$ cat config.mk
export PLATFORM = asap7
export DESIGN_NAME = stream_pushr_n
export DESIGN_NICKNAME = d
export VERILOG_FILES = /design/src/rtl/stream_pushr_n.sv
export SDC_FILE = /design/constraint.sdc
export NUM_CORES = 1
export LEC_CHECK = 0
export ABC_AREA = 1
export BUFFER_PORTS_ARGS = -buffer_cell BUFx2_ASAP7_75t_R
export CORE_MARGIN = 1.5
export CORE_UTILIZATION = 59
export CORNER = BC
export CTS_CLUSTER_SIZE = 25
export DETAILED_ROUTE_END_ITERATION = 8
export PLACE_DENSITY_LB_ADDON = 0.25
export SLEW_MARGIN = 30
export SYNTH_ARGS = -nofsm -noshare
export SYNTH_HDL_FRONTEND = slang
export SYNTH_SLANG_ARGS = --single-unit
$ cat constraint.sdc
# times in ps, capacitances in fF
create_clock -name clk -period 370 [get_ports clk]
set_input_delay 74 -clock clk [delete_from_list [all_inputs] [get_ports clk]]
set_output_delay 74 -clock clk [all_outputs]
set_load 5 [all_outputs]
$ cat src/rtl/stream_pushr_n.sv
// Pushes N captured scalar values onto an output stream, then forwards the input stream.
// The output element sits in a single register stage; a new call may preempt passthrough.
//   state | meaning
//   IDLE  | no call yet; waiting for the first request
//   EMIT  | loading captured slots into the output register, one per loadable cycle
//   PASS  | forwarding sIn elements to sOut; a new call may be accepted
module stream_pushr_n #(
  parameter int WIDTH = 8,
  parameter int N     = 2,
  parameter int ORDER = 0
) (
  input  logic               clk,
  input  logic               rst,
  input  logic               in_valid,
  output logic               in_ready,
  output logic               out_valid,
  input  logic               out_ready,
  input  logic [N*WIDTH-1:0] dIn,
  input  logic [WIDTH-1:0]   sIn,
  input  logic               sIn_valid,
  output logic               sIn_ready,
  output logic [WIDTH-1:0]   sOut,
  output logic               sOut_valid,
  input  logic               sOut_ready
);

  localparam int IW = $clog2(N) + 1;
  localparam int SW = (N > 1) ? $clog2(N) : 1;
  localparam logic [IW-1:0] FIRST_IDX = (ORDER == 0) ? '0 : IW'(N - 1);
  localparam logic [IW-1:0] LAST_IDX  = (ORDER == 0) ? IW'(N - 1) : '0;

  typedef enum logic [1:0] {IDLE, EMIT, PASS} state_t;

  state_t           state_q, state_d;
  logic [IW-1:0]    idx_q, idx_d;
  logic [WIDTH-1:0] slot_q [N];
  logic [WIDTH-1:0] slot_d [N];
  logic             out_valid_q, out_valid_d;
  logic [WIDTH-1:0] sout_q, sout_d;
  logic             sout_valid_q, sout_valid_d;

  logic             loadable;
  logic             accept;
  logic             load;
  logic [WIDTH-1:0] load_data;

  assign loadable   = !sout_valid_q || sOut_ready;
  assign in_ready   = (state_q != EMIT) && !out_valid_q;
  assign accept     = in_valid && in_ready;
  assign sIn_ready  = (state_q == PASS) && loadable && sIn_valid;
  assign out_valid  = out_valid_q;
  assign sOut       = sout_q;
  assign sOut_valid = sout_valid_q;

  always_comb begin
    state_d     = state_q;
    idx_d       = idx_q;
    slot_d      = slot_q;
    out_valid_d = out_valid_q;
    load        = 1'b0;
    load_data   = sout_q;

    if (out_valid_q && out_ready) out_valid_d = 1'b0;

    case (state_q)
      IDLE: ;
      EMIT: begin
        if (loadable) begin
          load      = 1'b1;
          load_data = slot_q[idx_q[SW-1:0]];
          if (idx_q == LAST_IDX) state_d = PASS;
          else if (ORDER == 0)   idx_d = idx_q + IW'(1);
          else                   idx_d = idx_q - IW'(1);
        end
      end
      PASS: begin
        if (sIn_ready) begin
          load      = 1'b1;
          load_data = sIn;
        end
      end
      default: state_d = IDLE;
    endcase

    // A call in PASS still lets this cycle's sIn transfer complete before the slots.
    if (accept) begin
      for (int k = 0; k < N; k++) slot_d[k] = dIn[k*WIDTH +: WIDTH];
      idx_d       = FIRST_IDX;
      state_d     = EMIT;
      out_valid_d = 1'b1;
    end

    sout_d       = load ? load_data : sout_q;
    sout_valid_d = load ? 1'b1 : (sOut_ready ? 1'b0 : sout_valid_q);
  end

  always_ff @(posedge clk) begin
    if (rst) begin
      state_q      <= IDLE;
      idx_q        <= '0;
      out_valid_q  <= 1'b0;
      sout_q       <= '0;
      sout_valid_q <= 1'b0;
      for (int k = 0; k < N; k++) slot_q[k] <= '0;
    end else begin
      state_q      <= state_d;
      idx_q        <= idx_d;
      out_valid_q  <= out_valid_d;
      sout_q       <= sout_d;
      sout_valid_q <= sout_valid_d;
      for (int k = 0; k < N; k++) slot_q[k] <= slot_d[k];
    end
  end

endmodule
==> Word-level counts from Yosys, hierarchy flattened <==
Cells that the tools add are included.
{ "word_totals": {"regBits": 30} }
{ "classes": {"magnitude_cmp": 1, "n_reduce_logical": 18, "bitwise_logic": 3, "n_eq_ne": 10, "addsub": 1, "muxes": 17} }
{ "op_table": {"columns": ["op", "n"], "rows": [
  ["$mux 8", 5],
  ["$pmux 8 s2", 1],
  ["$reduce_and 3->1", 3],
  ["$mux 1", 7],
  ["$ne 2x2->1 const B", 3],
  ["$ne 3x3->1 const B", 2],
  ["$reduce_bool 2->1", 3],
  ["$logic_and 1x1->1", 5],
  ["$eq 2x1->1 const B", 2],
  ["$mux 2", 2],
  ["$ne 2x1->1 const B", 2],
  ["$pmux 2 s2", 1],
  ["$reduce_and 4->1", 1],
  ["$reduce_or 2->1", 2],
  ["$add 2x1->2 const B", 1],
  ["$eq 2x2->1 const B", 1],
  ["$ge 2x2->1 const B", 1],
  ["$logic_not 1->1", 2],
  ["$logic_not 2->1", 1],
  ["$not 1->1", 2],
  ["$not 1->2", 1],
  ["$pmux 1 s2", 1],
  ["$logic_or 1x1->1", 1]
]} }

==> Longest topological paths before layout <==
Gate-level depths: netlist of the first run.
{ "logic_depth": {"depth_word": 7, "depth_mapped": 7, "ltp_nobuf": 6} }

==> Worst setup path before layout of the first run <==
No wires, ideal clock.
{ "synth_path": {"kind": "input port to output port", "from": "input sOut_ready", "to": "output sIn_ready", "slack_ps": 183.8, "path_buffers": 0, "arrival_time_ps": 112.2, "required_time_ps": 296.0, "stages": 2, "path_cell_list": "NOR2x1 > NOR2x1"} }
{ "synth_between": {"elab_chain_cells": 3} }
{ "synth_rtl": {"columns": ["element", "line", "rtl"], "rows": [
  ["start, declared", "24", "input logic sOut_ready"],
  ["$logic_or 1x1->1", "47", "assign loadable = !sout_valid_q || sOut_ready;"],
  ["$logic_and 1x1->1 (2 in a row)", "50", "assign sIn_ready = (state_q == PASS) && loadable && sIn_valid;"],
  ["end, declared", "21", "output logic sIn_ready,"]
]} }
No other way between the ends.

==> Final worst setup path of the first run <==
{ "layout_path": {"from": "register state_q[1]", "to": "output in_ready"} }
{ "layout_between": {"elab_chain_cells": 2} }
{ "layout_rtl": {"columns": ["element", "line", "rtl"], "rows": [
  ["start, declared", "34", "state_t state_q, state_d;"],
  ["start signal, assigned", "106", "state_q <= state_d;"],
  ["$ne 2x1->1", "48", "assign in_ready = (state_q != EMIT) && !out_valid_q;"],
  ["$logic_and 1x1->1", "48", null],
  ["end, declared", "15", "output logic in_ready,"]
]} }
No other way between the ends.

==> impl_metrics.toml, run 1 <==
[setup_path]
crit_type = "flip-flop to output port"
critPathArrivalTime_ps = 158
critPathLaunchType = "flip-flop"
endpoint_kind = "output port"
path_delay_family = "flip-flops"
required_ps = 296
cp_slowest_cell = "DFFHQNx1"
path_max_fanout = 4
cpMostUsedCell = "NOR2x2"
critPathBufInv = 2
cp_cell_sequence = "INVx4, NOR2x2, NOR2x2, BUFx2"
max_stage_delay_ps = 58

[synthesis]
yosysWarnings = 1
synthDominantCellAreaShare_pct = 35.4
ys_top_cells_by_area = "DFFHQNx1 35%, OAI21x1 20%, NOR2x1 16%"
yosysSeqAreaShare_pct = 35.4
synth.net_count = 226
synth_top_cell_by_area = "DFFHQNx1"
syn_area_um2 = 24.7
synth-seq-cells = 30
postSynthAreaPerCell_um2 = 0.126
synthFlopType = "DFFHQNx1"
synth.distinct_cells = 23
synth.most_common_cell = "NOR2x1"
postSynth.asyncResetShare_pct = 0
synth_common_cells = "46 x NOR2x1, 43 x OAI21x1, 30 x DFFHQNx1"
synthCells = 196

[drt]
ant_nets = 0
drt-pass1-iter-count = 2
wirelength_um = 366
routed-wl-m4_um = 38
wl_m2_um = 148
drcViolationCount = 0
drt_iter0_drc = 25
dr_total_vias = 1549
routedWlPerCell_um = 1.29
m3WireLength_um = 153
detail_route.vias_per_cell = 5.47

[clocking]
hold_buffers = 0
path_clk_slew_ps = 19
cts_tree = "done"
post-cts-setup-buffers = 0
numCtsBuffers = 5
cts_buffer_depth = 2
cts_resized = 0
clk_latency_ps = 35
root_buffer = "BUFx2"
htreeDepth = 2
clock-sinks = 30

[sta]
fmax_mhz = 4320
fin_skew_ps = 2.28
finalSetupViolCount = 0
relSlewSlack_pct = 55.5
hold_violations = 0
setup_tns_ps = 0
slew_viol_final = 0
rsz0062_at_grt = "no"
max_slew.worst_pin.slew_ps = 142
min_period_over_period_pct = 62.6
post-route-min-period_ps = 232

[finish]
post_route_cells_drive_above_1_share_pct = 29.1
antennaDiodeCount = 0
fin_util_pct = 71.5
areaGrowthSynthToFinish_pct = 15.6
n_fill_cell = 222
nNetsFinal = 267

[global_route]
grt_overflow_total = 0
grtUsagem4_pct = 3.22
grt_usage_pct = 5.38
gr-usage-m2_pct = 11.4
grt.m3_usage_pct = 9.17
grt_first_pass_wirelength_um = 619
grt_pass1_vias = 1462
grt_max_degree = 28
grt.busiest_layer = "M2"

[pwr]
peakVddDrop_v = 0.00354
total_power_w = 0.000320
power.leakage_nw = 16.1
powerDensity_mw_per_mm2 = 11200

[min_path]
hp-class = "input pin to flip-flop"

[outcome]
outcome = "finished, final reports clean"

[floorplanning]
die_h_um = 9.47
start_util_pct = 61.9
ios = 42
die_width_um = 9.47
core_um2 = 39.9
row_count = 23
dieArea_um2 = 89.6

[placed_design]
dpl.hpwl_um = 302
port_buffers = 41
gp_congestion = 0.479

[flow_run]
cap_viol_max_count = 0
-- placed cells by master, fill, tap and decap left out --
| cell type | synthesis | final |
|---|---|---|
| AND2x4 | 2 | 2 |
| NOR2x2 | 5 | 5 |
| AOI21x1 | 3 | 3 |
| NAND2x2 | 2 | 2 |
| NOR3x1 | 1 | 1 |
| INVx1 | 22 | 22 |
| NAND3x1 | 1 | 1 |
| BUFx2 | 0 | 48 |
| OAI21x1 | 43 | 43 |
| NOR2x1 | 46 | 46 |
| OA21x2 | 2 | 2 |
| INVx3 | 2 | 2 |
| INVx2 | 1 | 1 |
| AND3x1 | 1 | 1 |
| DFFHQNx1 | 30 | 30 |
| AO21x1 | 1 | 1 |
| OR4x1 | 1 | 1 |
| NAND2x1 | 19 | 19 |
| INVx4 | 1 | 1 |
| AND2x2 | 6 | 6 |
-- area by class of cell --
type,count,area [um2],area share [%]
sequential,30,8.75,30.7
clock buffer,7,0.510,1.79
tap,46,1.34,4.70
timing repair buffer,41,2.99,10.5
inverter,26,1.25,4.39
multi-input combinational,133,13.7,48.0
-- metal layers --
layer	vias to the layer above	part of all wire, %
M1	689	-
M2	769	40
M3	66	42
M4	25	10
M5	0	7.1
M6	0	0
M7	-	0
-- logic make-up (layout without fill, tap and decap cells) --
kind of cell	count (synthesis)	count (layout)	synth area share [%]
buf+inv	33	74	9.10
flops	30	30	35.4
simple gates	84	84	32.5
compound gates	49	49	22.9
-- path summary, 6_finish.rpt --
kind / start / endpoint / slack, ps / cells past startpoint
setup / recovery: state_q[1]$_SDFFE_PP0P_ / in_ready / 138 / 4
hold / removal: rst / state_q[0]$_SDFFE_PP0P_ / 44 / 2
setup reg to reg: state_q[1]$_SDFFE_PP0P_ / slot_q[10]$_SDFFE_PP0P_ / 178 / 6
hold reg to reg: idx_q[1]$_SDFFE_PP0P_ / idx_q[0]$_SDFFE_PP0P_ / 46 / 2
-- worst reg2reg max path: cells and delay by family (launching register included) --
family | cells | stage delay, ps
DFF | 1 | 58
and+or+nand+nor | 5 | 111
buffers and inverters | 1 | 14
-- metrics by stage --
step | setup WS (ps) | hold slack [ps] | cell area, um2 | cells
2_1_floorplan | 184 | 43.2 | 24.7 | 196
6_report | 138 | 44.4 | 28.5 | 283
4_1_cts | 138 | 43.3 | 28.5 | 283
3_5_place_dp | 159 | 46.6 | 28.0 | 276
3_3_place_gp | 161 | 45.5 | 28.0 | 276
5_1_grt | 133 | 42.0 | 28.5 | 283
-- power by group --
group | total (W) | leakage [nW] | internal, W | switching [W]
clock | 0.0000627 | 0.304 | 0.0000250 | 0.0000377
combinational | 0.000108 | 10.9 | 0.0000431 | 0.0000644
sequential | 0.000150 | 4.86 | 0.000140 | 0.00000932
-- registers in the layout, summed over array words and instances, names as in the netlist --
signal,flops
idx_q,2
out_valid,1
sOut,8
sOut_valid,1
slot_q,16
state_q,2
No activity file was read; power rests on OpenSTA's default activity.
==> run 2: changes to the inputs <==
--- a/config.mk
+++ b/config.mk
@@ -5,10 +5,10 @@
 export SDC_FILE = /design/constraint.sdc
 export NUM_CORES = 1
 export LEC_CHECK = 0
-export ABC_AREA = 1
+export ABC_AREA = 0
 export BUFFER_PORTS_ARGS = -buffer_cell BUFx2_ASAP7_75t_R
 export CORE_MARGIN = 1.5
-export CORE_UTILIZATION = 59
+export CORE_UTILIZATION = 53
 export CORNER = BC
 export CTS_CLUSTER_SIZE = 25
 export DETAILED_ROUTE_END_ITERATION = 8
==> constraint.sdc (replaced) <==
# times in ps, capacitances in fF
create_clock -name clk -period 240 [get_ports clk]
set_input_delay 48 -clock clk [delete_from_list [all_inputs] [get_ports clk]]
set_output_delay 48 -clock clk [all_outputs]
set_load 5 [all_outputs]
==> impl_metrics.toml, run 2 <==
[pwr]
p_int_w = 0.000367
power_frac_clock_pct = 29.0
peakVddDrop_v = 0.00473
swShare_pct = 28.0
power.leakage_nw = 15.1
netSwitchingPower_w = 0.000143
powerDensity_mw_per_mm2 = 20000
power_frac_comb_pct = 25.2
seqPwrFrac_pct = 45.8

[setup_path]
required_ps = 192
crit_type = "flip-flop to output port"
cp_cell_sequence = "INVx1, AND4x1, BUFx2"
r2r_slack_ps = 57
path_max_fanout = 11
critPathBufInv = 2
critPathArrivalTime_ps = 172
critPathLaunchType = "flip-flop"
endpoint_kind = "output port"
cp_slowest_cell = "DFFHQNx1"
path_delay_family = "buffers and inverters"
max_stage_delay_ps = 51

[drt]
drt-pass1-iter-count = 2
routedWlPerCell_um = 1.54
wirelength_um = 387
detail_route.vias_per_cell = 6.05
drcViolationCount = 0
ant_nets = 0
drt_iter0_drc = 23
dr_total_vias = 1525

[finish]
areaGrowthSynthToFinish_pct = 20.0
largest_reg_flops = 16
antennaDiodeCount = 0
nNetsFinal = 238
fin_util_pct = 68.4
final_common_cell = "BUFx2"
regMostFlops = "slot_q"
final_cell_mix = "46 x BUFx2, 34 x NAND2x1, 30 x DFFHQNx1, 25 x OA211x2, 23 x INVx1"
post_route_cells_drive_above_1_share_pct = 44.2
layout.cells.non_filler = 252

[clocking]
hold_buffers = 0
root_buffer = "BUFx2"
clk_latency_ps = 37
cts_tree = "done"
cts_resized = 0
htreeDepth = 2
numCtsBuffers = 5
path_clk_slew_ps = 21
clock-sinks = 30
cts_buffer_depth = 2
post-cts-setup-buffers = 0

[synthesis]
ys_top_cells_by_area = "DFFHQNx1 41%, NAND2x1 14%, OA211x2 14%"
syn_area_um2 = 21.2
postSynthAreaPerCell_um2 = 0.126
synthDominantCellAreaShare_pct = 41.2
synth.net_count = 198
synth_top_cell_by_area = "DFFHQNx1"
synth.distinct_cells = 21
synth-seq-cells = 30
synthCells = 168
yosysSeqAreaShare_pct = 41.2
yosysWarnings = 1
synth.most_common_cell = "NAND2x1"
synth_common_cells = "34 x NAND2x1, 30 x DFFHQNx1, 25 x OA211x2"
postSynth.asyncResetShare_pct = 0
synthFlopType = "DFFHQNx1"

[sta]
finalSetupViolCount = 0
fmax_mhz = 4550
rsz0062_at_grt = "no"
max_slew.worst_pin.slew_ps = 120
worst_slack_ps = 20.1
relSlewSlack_pct = 62.5
whs_ps = 19.9
fin_skew_ps = 2.87
slew_viol_final = 0
post-route-min-period_ps = 220
hold_violations = 0
setup_tns_ps = 0
min_period_over_period_pct = 91.6

[global_route]
grt_overflow_total = 0
grt_first_pass_wirelength_um = 642
grt_pass1_vias = 1468
grt_max_degree = 26
grt_usage_pct = 5.73

[placed_design]
dpl.hpwl_um = 305
placed_cells = 245
port_buffers = 41
place_worst_setup_slack_ps = 57.7
gp_congestion = 0.488

[outcome]
outcome = "finished, final reports clean"

[min_path]
hp-class = "input pin to flip-flop"

[floorplanning]
core_um2 = 37.2
ios = 42
die_h_um = 9.33
row_count = 22
dieArea_um2 = 87.0
start_util_pct = 57.0
die_width_um = 9.33

[flow_run]
cap_viol_max_count = 0
[run 2: layout make-up]
cell class	instances	area (um2)
inverter	25	1.12
multi-input combinational	102	10.2
clock buffer	7	0.831
timing repair buffer	44	3.25
sequential	30	8.75
fill	204	11.8
tap	44	1.28
[run 2: cell families (layout without fill, tap and decap cells)]
family | after synthesis | count (layout) | share of synthesized area (%)
AND/OR/NAND/NOR | 52 | 52 | 21.6
AO/OA/AOI/OAI | 49 | 49 | 25.8
buffers and inverters | 36 | 76 | 10.6
flip-flops | 30 | 30 | 41.2
XOR/XNOR | 1 | 1 | 0.825
[run 2: metal layers]
layer  GRT usage, %  wire (um)  vias up
M4             2.84         37       26
M3             10.3        171       94
M7                0          0        -
M2             12.3        158      770
M5             2.80         20        0
M1                -          -      635
M6                0          0        0
[run 2: final timing paths]
check,start,end,cells after the start
setup / recovery,state_q[1]$_SDFFE_PP0P_,sIn_ready,3
hold / removal,rst,sOut_valid$_SDFFE_PP0P_,2
setup reg to reg,state_q[1]$_SDFFE_PP0P_,sOut[2]$_SDFFE_PP0P_,4
hold reg to reg,idx_q[1]$_SDFFE_PP0P_,state_q[0]$_SDFFE_PP0P_,2
[run 2: per-stage QoR]
step / total power (W) / area, um2
final: 0.000510 / 25.5
after global placement: 0.000366 / 24.6
after global routing: 0.000523 / 25.5
after CTS: 0.000511 / 25.5
after detailed placement: 0.000369 / 24.6
after floorplan: 0.000347 / 21.2
[run 2: power groups by stage]
| stage | Clock [W] | Sequential [W] | Combinational (W) |
|---|---|---|---|
| final | 0.000148 | 0.000233 | 0.000129 |
| after global routing | 0.000153 | 0.000235 | 0.000135 |
| after detailed placement | 0 | 0.000241 | 0.000128 |
| after global placement | 0 | 0.000240 | 0.000126 |
| after CTS | 0.000148 | 0.000233 | 0.000129 |
| after floorplan | 0 | 0.000236 | 0.000111 |
==> run 3: changes to the inputs <==
--- a/config.mk
+++ b/config.mk
@@ -7,12 +7,14 @@
 export LEC_CHECK = 0
 export ABC_AREA = 0
 export BUFFER_PORTS_ARGS = -buffer_cell BUFx2_ASAP7_75t_R
+export CELL_PAD_IN_SITES_DETAIL_PLACEMENT = 0
+export CELL_PAD_IN_SITES_GLOBAL_PLACEMENT = 1
 export CORE_MARGIN = 1.5
-export CORE_UTILIZATION = 53
+export CORE_UTILIZATION = 41
 export CORNER = BC
 export CTS_CLUSTER_SIZE = 25
 export DETAILED_ROUTE_END_ITERATION = 8
-export PLACE_DENSITY_LB_ADDON = 0.25
+export PLACE_DENSITY = 0.84
 export SLEW_MARGIN = 30
 export SYNTH_ARGS = -nofsm -noshare
 export SYNTH_HDL_FRONTEND = slang
==> impl_metrics.toml, run 3 (synthesized netlist as in run 2, its figures left out) <==
[outcome]
outcome = "finished, final reports clean"

[global_route]
grt_pass1_vias = 1437
grt_usage_pct = 4.68
grt_overflow_total = 0
grt_max_degree = 26
grt_first_pass_wirelength_um = 609

[min_path]
hold_depth = 2
hp-start = "rst"
whs_endpoint = "state_q[0]$_SDFFE_PP0P_"
hp-class = "input pin to flip-flop"

[placed_design]
dpl.hpwl_um = 289
gp_congestion = 0.505
port_buffers = 41

[setup_path]
worstReg2RegEnd = "sOut[5]$_SDFFE_PP0P_"
endpoint_kind = "output port"
rr_worst_depth = 4
critPathLaunchType = "flip-flop"
r2r-start = "state_q[1]$_SDFFE_PP0P_"
required_ps = 192
critPathArrivalTime_ps = 172
r2r_slack_ps = 59
crit_type = "flip-flop to output port"
path_max_fanout = 11

[clocking]
cts_buffer_depth = 2
hold_buffers = 0
htreeDepth = 2
cts_tree = "done"
path_clk_slew_ps = 21
numCtsBuffers = 5
cts_resized = 0
post-cts-setup-buffers = 0
clk_latency_ps = 36
root_buffer = "BUFx2"
clock-sinks = 30

[flow_run]
cap_viol_max_count = 0

[sta]
setup_tns_ps = 0
relSlewSlack_pct = 66.5
fmax_mhz = 4550
min_period_over_period_pct = 91.6
fin_skew_ps = 2.56
finalSetupViolCount = 0
post-route-min-period_ps = 220
max_slew.worst_pin.slew_ps = 107
slew_viol_final = 0
rsz0062_at_grt = "no"
hold_violations = 0

[drt]
drt-pass1-iter-count = 2
drt_iter0_drc = 17
detail_route.vias_per_cell = 5.66
drcViolationCount = 0
wirelength_um = 372
wl_m2_um = 153
ant_nets = 0
dr_total_vias = 1483
m3WireLength_um = 155
routedWlPerCell_um = 1.42
routed-wl-m4_um = 34

[finish]
areaGrowthSynthToFinish_pct = 20.6
antennaDiodeCount = 0
final_common_cell = "BUFx2"
regMostFlops = "slot_q"
nNetsFinal = 239
final_cell_mix = "48 x BUFx2, 34 x NAND2x1, 30 x DFFHQNx1, 25 x OA211x2, 23 x INVx1"
largest_reg_flops = 16
post_route_cells_drive_above_1_share_pct = 44.8
n_fill_cell = 281

[floorplanning]
die_h_um = 10.2
start_util_pct = 42.4
row_count = 26
dieArea_um2 = 104
ios = 42
die_width_um = 10.2
core_um2 = 50.0

[pwr]
netSwitchingPower_w = 0.000144
power_frac_clock_pct = 22.8
power_frac_comb_pct = 27.5
seqPwrFrac_pct = 49.7
p_int_w = 0.000324
powerDensity_mw_per_mm2 = 18300
peakVddDrop_v = 0.00301
total_power_w = 0.000469
power.leakage_nw = 15.0
swShare_pct = 30.8
==> run 3: changes by cell type in the layout (fill, tap and decap cells not counted), sizes merged <==
cell / delta
BUF: +1
INV: +1
==> run 3: per-layer routing <==
metal	GRT usage [%]	vias up	share of wire, %
M7	0	-	0
M6	0	0	0
M5	2.66	0	7.8
M4	3.08	28	9.1
M3	7.77	63	42
M2	9.77	754	41
M1	-	638	-
==> run 3: cell type report <==
cell class | instances | area, um2 | share of cell area [%]
sequential | 30 | 8.75 | 34.2
clock inverter | 1 | 0.0729 | 0.285
timing repair buffer | 45 | 3.40 | 13.3
clock buffer | 7 | 0.510 | 1.99
tap | 52 | 1.52 | 5.93
multi-input combinational | 102 | 10.2 | 39.9
inverter | 25 | 1.12 | 4.39
==> run 3: metrics by stage <==
stage | hold slack [ps] | cell area (um2) | utilization (%) | setup slack (ps) | cells
after CTS | 19.3 | 25.6 | 51.1 | 19.4 | 262
after global routing | 19.2 | 25.6 | 51.1 | 11.4 | 262
after detailed placement | 49.5 | 25.0 | 50.0 | 59.2 | 254
after floorplan | 42.7 | 21.2 | - | 71.9 | 168
after global placement | 48.6 | 25.0 | 50.0 | 60.1 | 254
final | 20.0 | 25.6 | 51.1 | 20.2 | 262
==> run 3: how the worst max path moves through the flow <==
stage | start | to | cells after the start
after global routing | state_q[1]$_SDFFE_PP0P_ | sIn_ready | 3
after CTS | state_q[1]$_SDFFE_PP0P_ | sIn_ready | 3
after global placement | rst | idx_q[0]$_SDFFE_PP0P_ | 4
final | state_q[1]$_SDFFE_PP0P_ | sIn_ready | 3
after floorplan | state_q[1]$_SDFFE_PP0P_ | sIn_ready | 3
after detailed placement | state_q[1]$_SDFFE_PP0P_ | sOut[5]$_SDFFE_PP0P_ | 4
==> run 3: worst max-delay path, stage by stage (launching register included) <==
cell and delay, ps:
DFFHQNx1 52, INVx1 35, AND4x1 28, BUFx2 20
==> run 3: power groups by stage <==
| stage | Sequential (W) | Combinational (W) | Clock [W] |
|---|---|---|---|
| after floorplan | 0.000236 | 0.000111 | 0 |
| after detailed placement | 0.000240 | 0.000129 | 0 |
| after global routing | 0.000234 | 0.000136 | 0.000113 |
| after CTS | 0.000233 | 0.000130 | 0.000108 |
| after global placement | 0.000240 | 0.000129 | 0 |
| final | 0.000233 | 0.000129 | 0.000107 |
